===== config.mk =====
export PLATFORM = ihp-sg13g2
export DESIGN_NAME = xillybus_mem_port
export DESIGN_NICKNAME = d
export VERILOG_FILES = /design/src/rtl/xillybus_mem_pkg.sv /design/src/rtl/xillybus_mem_ram.sv /design/src/rtl/xillybus_mem_port.sv
export SDC_FILE = /design/constraint.sdc
export NUM_CORES = 1
export LEC_CHECK = 0
export BUFFER_PORTS_ARGS = -buffer_cell sg13g2_buf_2
export CAP_MARGIN = 30
export CORE_MARGIN = 25
export CORE_UTILIZATION = 40
export DETAILED_ROUTE_END_ITERATION = 10
export GPL_TIMING_DRIVEN = 0
export PLACE_DENSITY_LB_ADDON = 0.2
export SYNTH_ARGS = -nofsm -noshare
export SYNTH_HDL_FRONTEND = slang
export SYNTH_SLANG_ARGS = --single-unit

===== constraint.sdc =====
create_clock -name bus_clk -period 2.45 [get_ports bus_clk]
set_input_delay 0.3675 -clock bus_clk [delete_from_list [all_inputs] [get_ports bus_clk]]
set_output_delay 0.3675 -clock bus_clk [all_outputs]
set_load 0.1 [all_outputs]

===== src/rtl/xillybus_mem_pkg.sv =====
// Shared definitions for the Xillybus seekable memory endpoint.
//   rd_state_t    : read-side FSM states
//   SEEK_HOLD_LEN : cycles (pulse + trailing) during which strobes are ignored
//   ram_addr_w()  : RAM index width for a given depth (never below 1)
package xillybus_mem_pkg;

  typedef enum logic [1:0] {
    R_CLOSED = 2'd0,
    R_ACTIVE = 2'd1,
    R_END    = 2'd2
  } rd_state_t;

  localparam int unsigned SEEK_HOLD_LEN = 2;

  function automatic int ram_addr_w(input int depth);
    return (depth > 1) ? $clog2(depth) : 1;
  endfunction

endpackage


===== src/rtl/xillybus_mem_ram.sv =====
// Simple dual-port RAM, DATA_W x DEPTH, no reset.
//   clk          : write and read clock
//   we/waddr/wdata : synchronous write port
//   re/raddr/rdata : synchronous read port, latency 1, read-first on collision;
//                    rdata holds when re is low
module xillybus_mem_ram #(
  parameter int DATA_W = 8,
  parameter int DEPTH  = 32,
  parameter int AW     = 5
) (
  input  logic              clk,
  input  logic              we,
  input  logic [AW-1:0]     waddr,
  input  logic [DATA_W-1:0] wdata,
  input  logic              re,
  input  logic [AW-1:0]     raddr,
  output logic [DATA_W-1:0] rdata
);

  logic [DATA_W-1:0] mem [DEPTH];

  // Both non-blocking: a read at the written address sees the old word.
  always_ff @(posedge clk) begin
    if (we) mem[waddr] <= wdata;
    if (re) rdata <= mem[raddr];
  end

endmodule


===== src/rtl/xillybus_mem_port.sv =====
// User-side endpoint for the Xillybus seekable memory stream pair.
// Independent read/write pointers, both loaded by seek, auto-increment per access.
// Build option: define XILLY_MEM_EOF_EN for file-like end-of-memory semantics
// (read reaches R_END/eof, write stays full at DEPTH); otherwise pointers wrap.
//   bus_clk, trn_reset_n             : clock, async active-low reset
//   user_r_mem_rden/data/empty/eof/open : read stream
//   user_w_mem_wren/data/full/open   : write stream
//   user_mem_addr, user_mem_addr_update : seek
module xillybus_mem_port
  import xillybus_mem_pkg::*;
#(
  parameter int DATA_W = 8,
  parameter int ADDR_W = 5,
  parameter int DEPTH  = 32
) (
  input  logic              bus_clk,
  input  logic              trn_reset_n,
  input  logic              user_r_mem_rden,
  output logic [DATA_W-1:0] user_r_mem_data,
  output logic              user_r_mem_empty,
  output logic              user_r_mem_eof,
  input  logic              user_r_mem_open,
  input  logic              user_w_mem_wren,
  input  logic [DATA_W-1:0] user_w_mem_data,
  output logic              user_w_mem_full,
  input  logic              user_w_mem_open,
  input  logic [ADDR_W-1:0] user_mem_addr,
  input  logic              user_mem_addr_update
);

  localparam int PW  = ADDR_W + 1;
  localparam int RAW = ram_addr_w(DEPTH);
  localparam logic [PW-1:0] DEPTH_P = PW'(DEPTH);

  rd_state_t         state, state_nx;
  logic [PW-1:0]     rd_ptr, wr_ptr, rd_base, wr_base, rd_next, wr_next, seek_ptr;
  logic [1:0]        seek_cnt;
  logic              r_open_q, w_open_q, open_rise, seek_hold;
  logic              rd_acc, wr_acc, wr_at_end, data_valid;
  logic [DATA_W-1:0] ram_q;

  function automatic logic [PW-1:0] ptr_inc(input logic [PW-1:0] p);
`ifdef XILLY_MEM_EOF_EN
    return p + 1'b1;
`else
    return (p == DEPTH_P - 1'b1) ? '0 : p + 1'b1;
`endif
  endfunction

  always_comb begin
    open_rise = (user_r_mem_open & ~r_open_q) | (user_w_mem_open & ~w_open_q);
    seek_hold = user_mem_addr_update | (seek_cnt != 2'd0);

    // An open edge zeroes the pointers this cycle, so accesses in that cycle
    // already use address 0.
    rd_base = open_rise ? '0 : rd_ptr;
    wr_base = open_rise ? '0 : wr_ptr;

    if ({1'b0, user_mem_addr} >= DEPTH_P) begin
`ifdef XILLY_MEM_EOF_EN
      seek_ptr = DEPTH_P;
`else
      seek_ptr = '0;
`endif
    end else begin
      seek_ptr = {1'b0, user_mem_addr};
    end

`ifdef XILLY_MEM_EOF_EN
    wr_at_end      = (wr_base >= DEPTH_P);
    user_r_mem_eof = (state == R_END);
`else
    wr_at_end      = 1'b0;
    user_r_mem_eof = 1'b0;
`endif

    user_r_mem_empty = seek_hold | (state != R_ACTIVE);
    user_w_mem_full  = ~trn_reset_n | ~user_w_mem_open | seek_hold | wr_at_end;
    rd_acc = user_r_mem_rden & ~user_r_mem_empty;
    wr_acc = user_w_mem_wren & ~user_w_mem_full;

    rd_next = user_mem_addr_update ? seek_ptr : (rd_acc ? ptr_inc(rd_base) : rd_base);
    wr_next = user_mem_addr_update ? seek_ptr : (wr_acc ? ptr_inc(wr_base) : wr_base);

    // State is frozen on the seek pulse and re-evaluated from the loaded
    // pointer at the edge that ends the hold.
    state_nx = state;
    if (!user_r_mem_open) begin
      state_nx = R_CLOSED;
    end else if (!user_mem_addr_update) begin
`ifdef XILLY_MEM_EOF_EN
      state_nx = (rd_next >= DEPTH_P) ? R_END : R_ACTIVE;
`else
      state_nx = R_ACTIVE;
`endif
    end
  end

  always_ff @(posedge bus_clk or negedge trn_reset_n) begin
    if (!trn_reset_n) begin
      state      <= R_CLOSED;
      rd_ptr     <= '0;
      wr_ptr     <= '0;
      seek_cnt   <= '0;
      r_open_q   <= 1'b0;
      w_open_q   <= 1'b0;
      data_valid <= 1'b0;
    end else begin
      state    <= state_nx;
      rd_ptr   <= rd_next;
      wr_ptr   <= wr_next;
      r_open_q <= user_r_mem_open;
      w_open_q <= user_w_mem_open;
      if (user_mem_addr_update)  seek_cnt <= 2'(SEEK_HOLD_LEN - 1);
      else if (seek_cnt != 2'd0) seek_cnt <= seek_cnt - 2'd1;
      if (rd_acc) data_valid <= 1'b1;
    end
  end

  // The RAM output register has no reset; data_valid supplies the reset value.
  assign user_r_mem_data = data_valid ? ram_q : '0;

  xillybus_mem_ram #(
    .DATA_W (DATA_W),
    .DEPTH  (DEPTH),
    .AW     (RAW)
  ) u_ram (
    .clk   (bus_clk),
    .we    (wr_acc),
    .waddr (wr_base[RAW-1:0]),
    .wdata (user_w_mem_data),
    .re    (rd_acc),
    .raddr (rd_base[RAW-1:0]),
    .rdata (ram_q)
  );

endmodule


==> results.toml, run 1 <==
[detailed_routing]
dr_wl_metal3_um = 33340
post_drt_via_cell_ratio = 6.489
vias = 10400
dr_wl_metal4_um = 2994
dr.pass1.iters = 6
ant_nets = 0
wire_per_inst_um = 42.59
first_iter_violations = 670
drc_errors = 0
wl_metal2_um = 31480
routed_wl_um = 68270

[die]
ios = 31
core_area_mm2 = 0.06133
design.die.area_mm2 = 0.09008
die_y_um = 300.1
initial_core_util_pct = 40.81
tapCellCount = 0
fp-row-count = 65
die_w_um = 300.1

[timing]
slew_headroom_pct = 73.09
hold_viol = 0
fin_crit_ns = 2.471
clock_skew_ns = 0.008079
worst_slack_ns = -0.02129
rsz0062_at_grt = "true"
timing.final.crit_share_pct = 100.9
tightest_slew_ns = 0.6748
setup_viol = 1
hold_slack_ns = 0.1912
finalMaxSlewViolations = 0
fin_tns_setup_ns = -0.02129
fmax_mhz = 404.6
fanout_violations = 0

[clock_tree]
cts.clk_slew.worst_paths_ns = 0.03
numCtsBuffers = 44
clockBufferDepth = 3
postCtsSetupBuffers = 0
clock_tree.root_cell = "buf_8"
clock_latency_ns = 0.31
tritoncts = "built"
clock_sink_count = 280
htree_levels = 3

[setup_path]
cp.required_ns = 2.63
worstSetupPathType = "in -> reg"
end_kind = "flip-flop"
r2r_end = "u_ram.rdata[5]"
worstPathArrival_ns = 2.65
reg2reg_slack_ns = -0.01
worstRegToRegCells = 10
path_max_fanout = 8
r2r_start = "r_open_q"
crit_path_start_kind = "input pin"

[synth]
syn_inst = 1194
synth.area.top_cells = "dfrbpq_1 55%, mux2_1 21%, o21ai_1 2.4%"
yosys_warnings = 1
syn_area_per_cell_um2 = 20.96
synthesis.area_mm2 = 0.02503
synth_top_cell_by_area = "dfrbpq_1"
synth_seq_cells = 280
seq_area_frac_synth_pct = 54.81
synth_top_area_share_pct = 54.81
synth_cell_type_count = 36

[global_routing]
grt_util_all_layers_pct = 9.849
overflow = 0
grt_pass1_wl_um = 94520
grt_pass1_vias = 10610
antenna_found_initial = 0
grt_max_degree = 9

[placed_design]
hpwl_um = 51980
port_buffers = 21
gp_congestion = 0.4737
dpl_cell_area_mm2 = 0.02768
post-place-cells = 1554
dp_slack_ns = -0.2469

[run]
maxCapViolCount = 0

[layout]
utilization_pct = 48.45
final_cells = 1603
fin_area_mm2 = 0.02971
num-nets-final = 1620
drive_gt1_share_pct = 8.796
antenna_cells = 0
area_growth_pct = 18.73

[hold_path]
holdPathStages = 1
whs_endpoint = "w_open_q"
worstHoldStart = "user_w_mem_open"
hold_path_class = "in -> reg"

[status]
failed_checks = "setup timing"
status = "finished with violations"

[power_and_ir_drop]
finalPower_mw = 11.55
p_per_area_mw_per_mm2 = 388.6
max-vdd-ir-drop_uv = 4420
leakagePower_nw = 2149
[report_power, final]
| group | total, mW | internal (mW) | switching, mW |
|---|---|---|---|
| Clock | 4.06 | 2.63 | 1.42 |
| Combinational | 1.02 | 0.318 | 0.705 |
| Sequential | 6.47 | 6.41 | 0.0599 |
| Total | 11.5 | 9.36 | 2.19 |
[metal layers]
metal	vias to the layer above	part of all wire, %	GRT usage [%]
Metal2	4989	46	21.75
Metal3	382	49	17.48
Metal5	-	0.67	0.1339
Metal1	5001	-	-
Metal4	30	4.4	0.4147
[flip-flops by register name (all words and copies together), names as in the netlist]
signal       count
u_ram.mem      256
u_ram.rdata      8
seek_cnt         2
wr_ptr           5
r_open_q         1
rd_ptr           5
data_valid       1
w_open_q         1
state            1
[kinds of logic after synthesis]
kind of cell           after synthesis  share of synthesized area (%)
AO/OA/AOI/OAI                      156                          6.456
flip-flops                         280                          54.81
AND/OR/NAND/NOR                    307                          10.93
multiplexers                       295                          22.18
XOR/XNOR                             9                         0.5220
other                                2                        0.05800
buffers and inverters              145                          5.046
[final cells by class]
cell class | instances | area, um2
clock buffer | 49 | 2027
buffer | 130 | 1181
multi-input combinational | 767 | 10030
tie | 265 | 1923
timing repair buffer | 97 | 751.2
sequential | 280 | 13720
inverter | 15 | 81.65
fill | 3431 | 31610
[cell usage after synthesis]
cell type and instances:
nor3_1 14, nand2_2 1, buf_1 76, tiehi 1
dfrbpq_1 280, nor2_2 4, buf_2 40, and2_1 25
nand3_1 33, a21oi_1 34, and4_1 2, and3_1 2
nor2b_2 2, buf_4 7, or2_1 6, a21o_1 8
nand2b_1 41, xnor2_1 9, mux4_1 10, nor2_1 47
a22oi_1 23, nor3_2 4, o21ai_1 67, nor2b_1 8
a221oi_1 24, nand3b_1 5, nor4_2 1, or4_1 2
nand4_1 26, mux2_1 285, nor4_1 5, tielo 1
buf_8 7, inv_1 15, nand2_1 76, or3_1 3
[what timing repair did]
action | in CTS | in global routing
gates resized for setup | 2 | 3
endpoints found under the setup margin | 6 | 6
hold buffers | 0 | 0
[cell usage in the layout (no fill, tap or decap), types with 6 or more instances in the layout]
master    synthesis  layout
a21o_1            8       8
xnor2_1           9       9
o21ai_1          67      67
buf_1            76     147
nand2_1          76      76
buf_8             7      16
buf_16            0      40
nand2b_1         41      41
nand4_1          26      26
tiehi             1     264
nor2b_1           8       8
inv_1            15      15
nor3_1           14      14
and2_1           25      25
a22oi_1          23      23
nor2_1           47      47
a21oi_1          34      34
nand3_1          33      33
buf_4             7       7
mux4_1           10      10
dfrbpq_1        280     280
mux2_1          285     285
or2_1             6       6
a221oi_1         24      24
buf_2            40      66
[how the worst max path moves through the flow]
stage,cells past startpoint,slack (ns),start,to
2_1_floorplan,2,0.90,user_mem_addr_update,user_w_mem_full
3_3_place_gp,9,-0.03,user_r_mem_open,u_ram.rdata[5]
3_5_place_dp,11,-0.25,rd_ptr[0],u_ram.rdata[1]
4_1_cts,11,0.05,rd_ptr[0],u_ram.rdata[5]
5_1_grt,10,-0.12,r_open_q,u_ram.rdata[5]
6_report,11,-0.02,user_r_mem_open,u_ram.rdata[5]
[worst max-delay path, stage by stage]
cell and delay [ns]:
buf_2 0.12, nor2b_1 0.13, nor2_1 0.08, buf_2 0.15, buf_2 0.13, buf_1 0.32, nand2_1 0.26, buf_1 0.30
nor2_1 0.32, nand4_1 0.35, nand4_1 0.12
Power figures use the tool's default switching activity.
==> run 2, diff against run 1 <==
--- a/config.mk
+++ b/config.mk
@@ -5,8 +5,11 @@
 export SDC_FILE = /design/constraint.sdc
 export NUM_CORES = 1
 export LEC_CHECK = 0
+export ABC_AREA = 1
 export BUFFER_PORTS_ARGS = -buffer_cell sg13g2_buf_2
-export CAP_MARGIN = 30
+export CAP_MARGIN = 15
+export CELL_PAD_IN_SITES_DETAIL_PLACEMENT = 1
+export CELL_PAD_IN_SITES_GLOBAL_PLACEMENT = 1
 export CORE_MARGIN = 25
 export CORE_UTILIZATION = 40
 export DETAILED_ROUTE_END_ITERATION = 10
==> run 2 against run 1 <==
Effect of this change:
- the run now ends clean
- maximum frequency grew 6.8%
- sequential share of layout area rose by 0.23 points
- power up 0.39%
- clock-buffer cell count stayed put
- via count up 17%
- clock skew barely moved
- die area fell by 1.5%
- clock power barely moved
- critical path depth rose by 3
- register-to-register slack gained 0.14 ns
- core utilization rose by 0.23 points
- non-clock buffer count rose by 25
- critical path type is now reg -> reg
- largest power group unchanged
==> results.toml, run 2 <==
[timing]
slew_headroom_pct = 81.00
finalMaxSlewViolations = 0
setup_viol = 0
rsz0062_at_grt = "false"
clock_skew_ns = 0.007840
fin_crit_ns = 2.315
fmax_mhz = 432.0
fanout_violations = 0
fin_tns_setup_ns = 0
hold_viol = 0
tightest_slew_ns = 0.4765
timing.final.crit_share_pct = 94.49

[detailed_routing]
routed_wl_um = 75220
post_drt_via_cell_ratio = 6.118
ant_nets = 0
wire_per_inst_um = 37.76
drc_errors = 0
first_iter_violations = 863
dr.pass1.iters = 5
vias = 12190

[power_and_ir_drop]
leakagePower_nw = 1910
p_per_area_mw_per_mm2 = 392.1
max-vdd-ir-drop_uv = 10670

[layout]
largest_reg_flops = 256
drive_gt1_share_pct = 10.79
antenna_cells = 0
nFillCells = 4201
reg_top3 = "u_ram.mem (256), u_ram.rdata (8)"
final_cell_mix = "378 x nand2_1, 280 x dfrbpq_1, 271 x o21ai_1"
area_growth_pct = 20.35
top_register = "u_ram.mem"
final_common_cell = "nand2_1"
num-nets-final = 2009
final_cells = 1992

[global_routing]
grtUsagemetal3_pct = 18.23
grt_max_degree = 9
use_metal4_pct = 0.7990
grt_util_all_layers_pct = 10.96
overflow = 0
antenna_found_initial = 0
grt_util_metal2_pct = 25.61
grt_pass1_wl_um = 105400
busiest_layer = "Metal2"
grt_pass1_vias = 12500

[die]
die_w_um = 297.8
ios = 31
die_y_um = 297.8
initial_core_util_pct = 40.45
fp-row-count = 65
design.die.area_mm2 = 0.08870
tapCellCount = 0
core_area_mm2 = 0.06074

[placed_design]
post-place-cells = 1943
port_buffers = 28
hpwl_um = 59090
gp_congestion = 0.5485

[setup_path]
path_max_fanout = 8
worstPathArrival_ns = 2.50
cp.required_ns = 2.63
crit_path_start_kind = "flip-flop"
end_kind = "flip-flop"
worstSetupPathType = "reg -> reg"

[synth]
synth_top_area_share_pct = 55.83
synth_top_cell_by_area = "dfrbpq_1"
syn_inst = 1545
synth_cell_type_count = 25
yosys_warnings = 1
seq_area_frac_synth_pct = 55.83
synthTopCellsByCount = "378 x nand2_1, 280 x dfrbpq_1, 271 x o21ai_1"
synth.area.top_cells = "dfrbpq_1 56%, nand2_1 11%, o21ai_1 10%"
synth_seq_cells = 280
yosysMostFrequentCell = "nand2_1"
synthFlopType = "dfrbpq_1"
syn_area_per_cell_um2 = 15.90
synthesis.area_mm2 = 0.02457

[clock_tree]
numCtsBuffers = 44
postCtsSetupBuffers = 0
cts.clk_slew.worst_paths_ns = 0.03
clock_sink_count = 280
clockBufferDepth = 3
clock_tree.root_cell = "buf_8"
htree_levels = 3
tritoncts = "built"
cts_hold_buf = 0
clock_latency_ns = 0.31

[run]
maxCapViolCount = 0

[hold_path]
hold_path_class = "in -> reg"

[status]
status = "finished, final reports clean"
-- run 2: changes by cell type after synthesis, sizes merged, moves of 26 or more --
cell and change:
o21ai +204, nand2 +335, inv +30, mux2 -285
nand3 +156, nand2b +82, nand4 -26, nor2 -35
-- run 2: repair_timing --
item                                    4_1_cts  5_1_grt
resized for setup                            10        9
endpoints found under the setup margin        8        8
hold endpoints to repair                      0        0
-- run 2: worst max-delay path, cell delays in order, from the launching register on --
cell and delay (ns):
dfrbpq_1 0.17, buf_2 0.10, buf_2 0.18, nand3_1 0.12, buf_1 0.10, nor2_1 0.10
buf_2 0.14, buf_1 0.19, buf_1 0.37, a21oi_1 0.14, nand3_1 0.07, nand3_1 0.18
nand3_1 0.10, nand3_1 0.18, nand2_1 0.06
-- run 2: metal layers --
metal	up-vias	wire, um
Metal1	5966	-
Metal4	13	3847
Metal3	352	34610
Metal2	5857	36540
Metal5	-	217
-- run 2: final cells by class --
type,count,area (um2),share of cell area [%]
sequential,280,13720,46.39
multi-input combinational,1101,9431,31.90
timing repair buffer,135,1065,3.602
tie,265,1923,6.505
buffer,117,1143,3.866
clock buffer,49,2027,6.854
inverter,45,261.3,0.8837
-- run 2: final timing paths --
| path | start | to | slack (ns) | depth (start not counted) |
|---|---|---|---|---|
| max | rd_ptr[1] | u_ram.rdata[6] | 0.13 | 14 |
| min | user_w_mem_open | w_open_q | 0.16 | 1 |
| max reg2reg | rd_ptr[1] | u_ram.rdata[6] | 0.13 | 14 |
| min reg2reg | u_ram.mem[24][7] | u_ram.mem[24][7] | 0.29 | 2 |
| max in group asynchronous | trn_reset_n | rd_ptr[4] | 1.87 | 2 |
| min in group asynchronous | trn_reset_n | seek_cnt[1] | 0.24 | 1 |
-- run 2: kinds of logic (layout without fill, tap and decap cells) --
logic type      count (synthesis)  count (layout)  share of synthesized area, %
xor+xnor                        1               1                       0.05908
flops                         280             280                         55.83
buf+inv                       162             346                         5.716
compound gates                329             329                         12.15
simple gates                  771             771                         26.18
other cells                     2             265                       0.05908
-- run 2: where the power goes --
| part | total (mW) | internal (mW) | switching, mW |
|---|---|---|---|
| sequential | 6.50 | 6.44 | 0.0597 |
| combinational | 1.03 | 0.267 | 0.762 |
| clock | 4.06 | 2.63 | 1.43 |
-- run 2: stage by stage --
step | setup slack (ns) | power [mW] | utilization (%) | hold WS [ns] | cell area (um2)
after global routing | 0.007588 | 11.86 | 48.68 | 0.1187 | 29570
after global placement | 0.1670 | 7.475 | 44.01 | 0.2746 | 26730
after floorplan | 0.3322 | 7.139 | - | 0.2656 | 26480
after CTS | 0.01019 | 11.58 | 48.65 | 0.1244 | 29550
final | 0.1350 | 11.59 | 48.68 | 0.1602 | 29570
after detailed placement | -0.2995 | 7.555 | 45.29 | 0.2784 | 27510
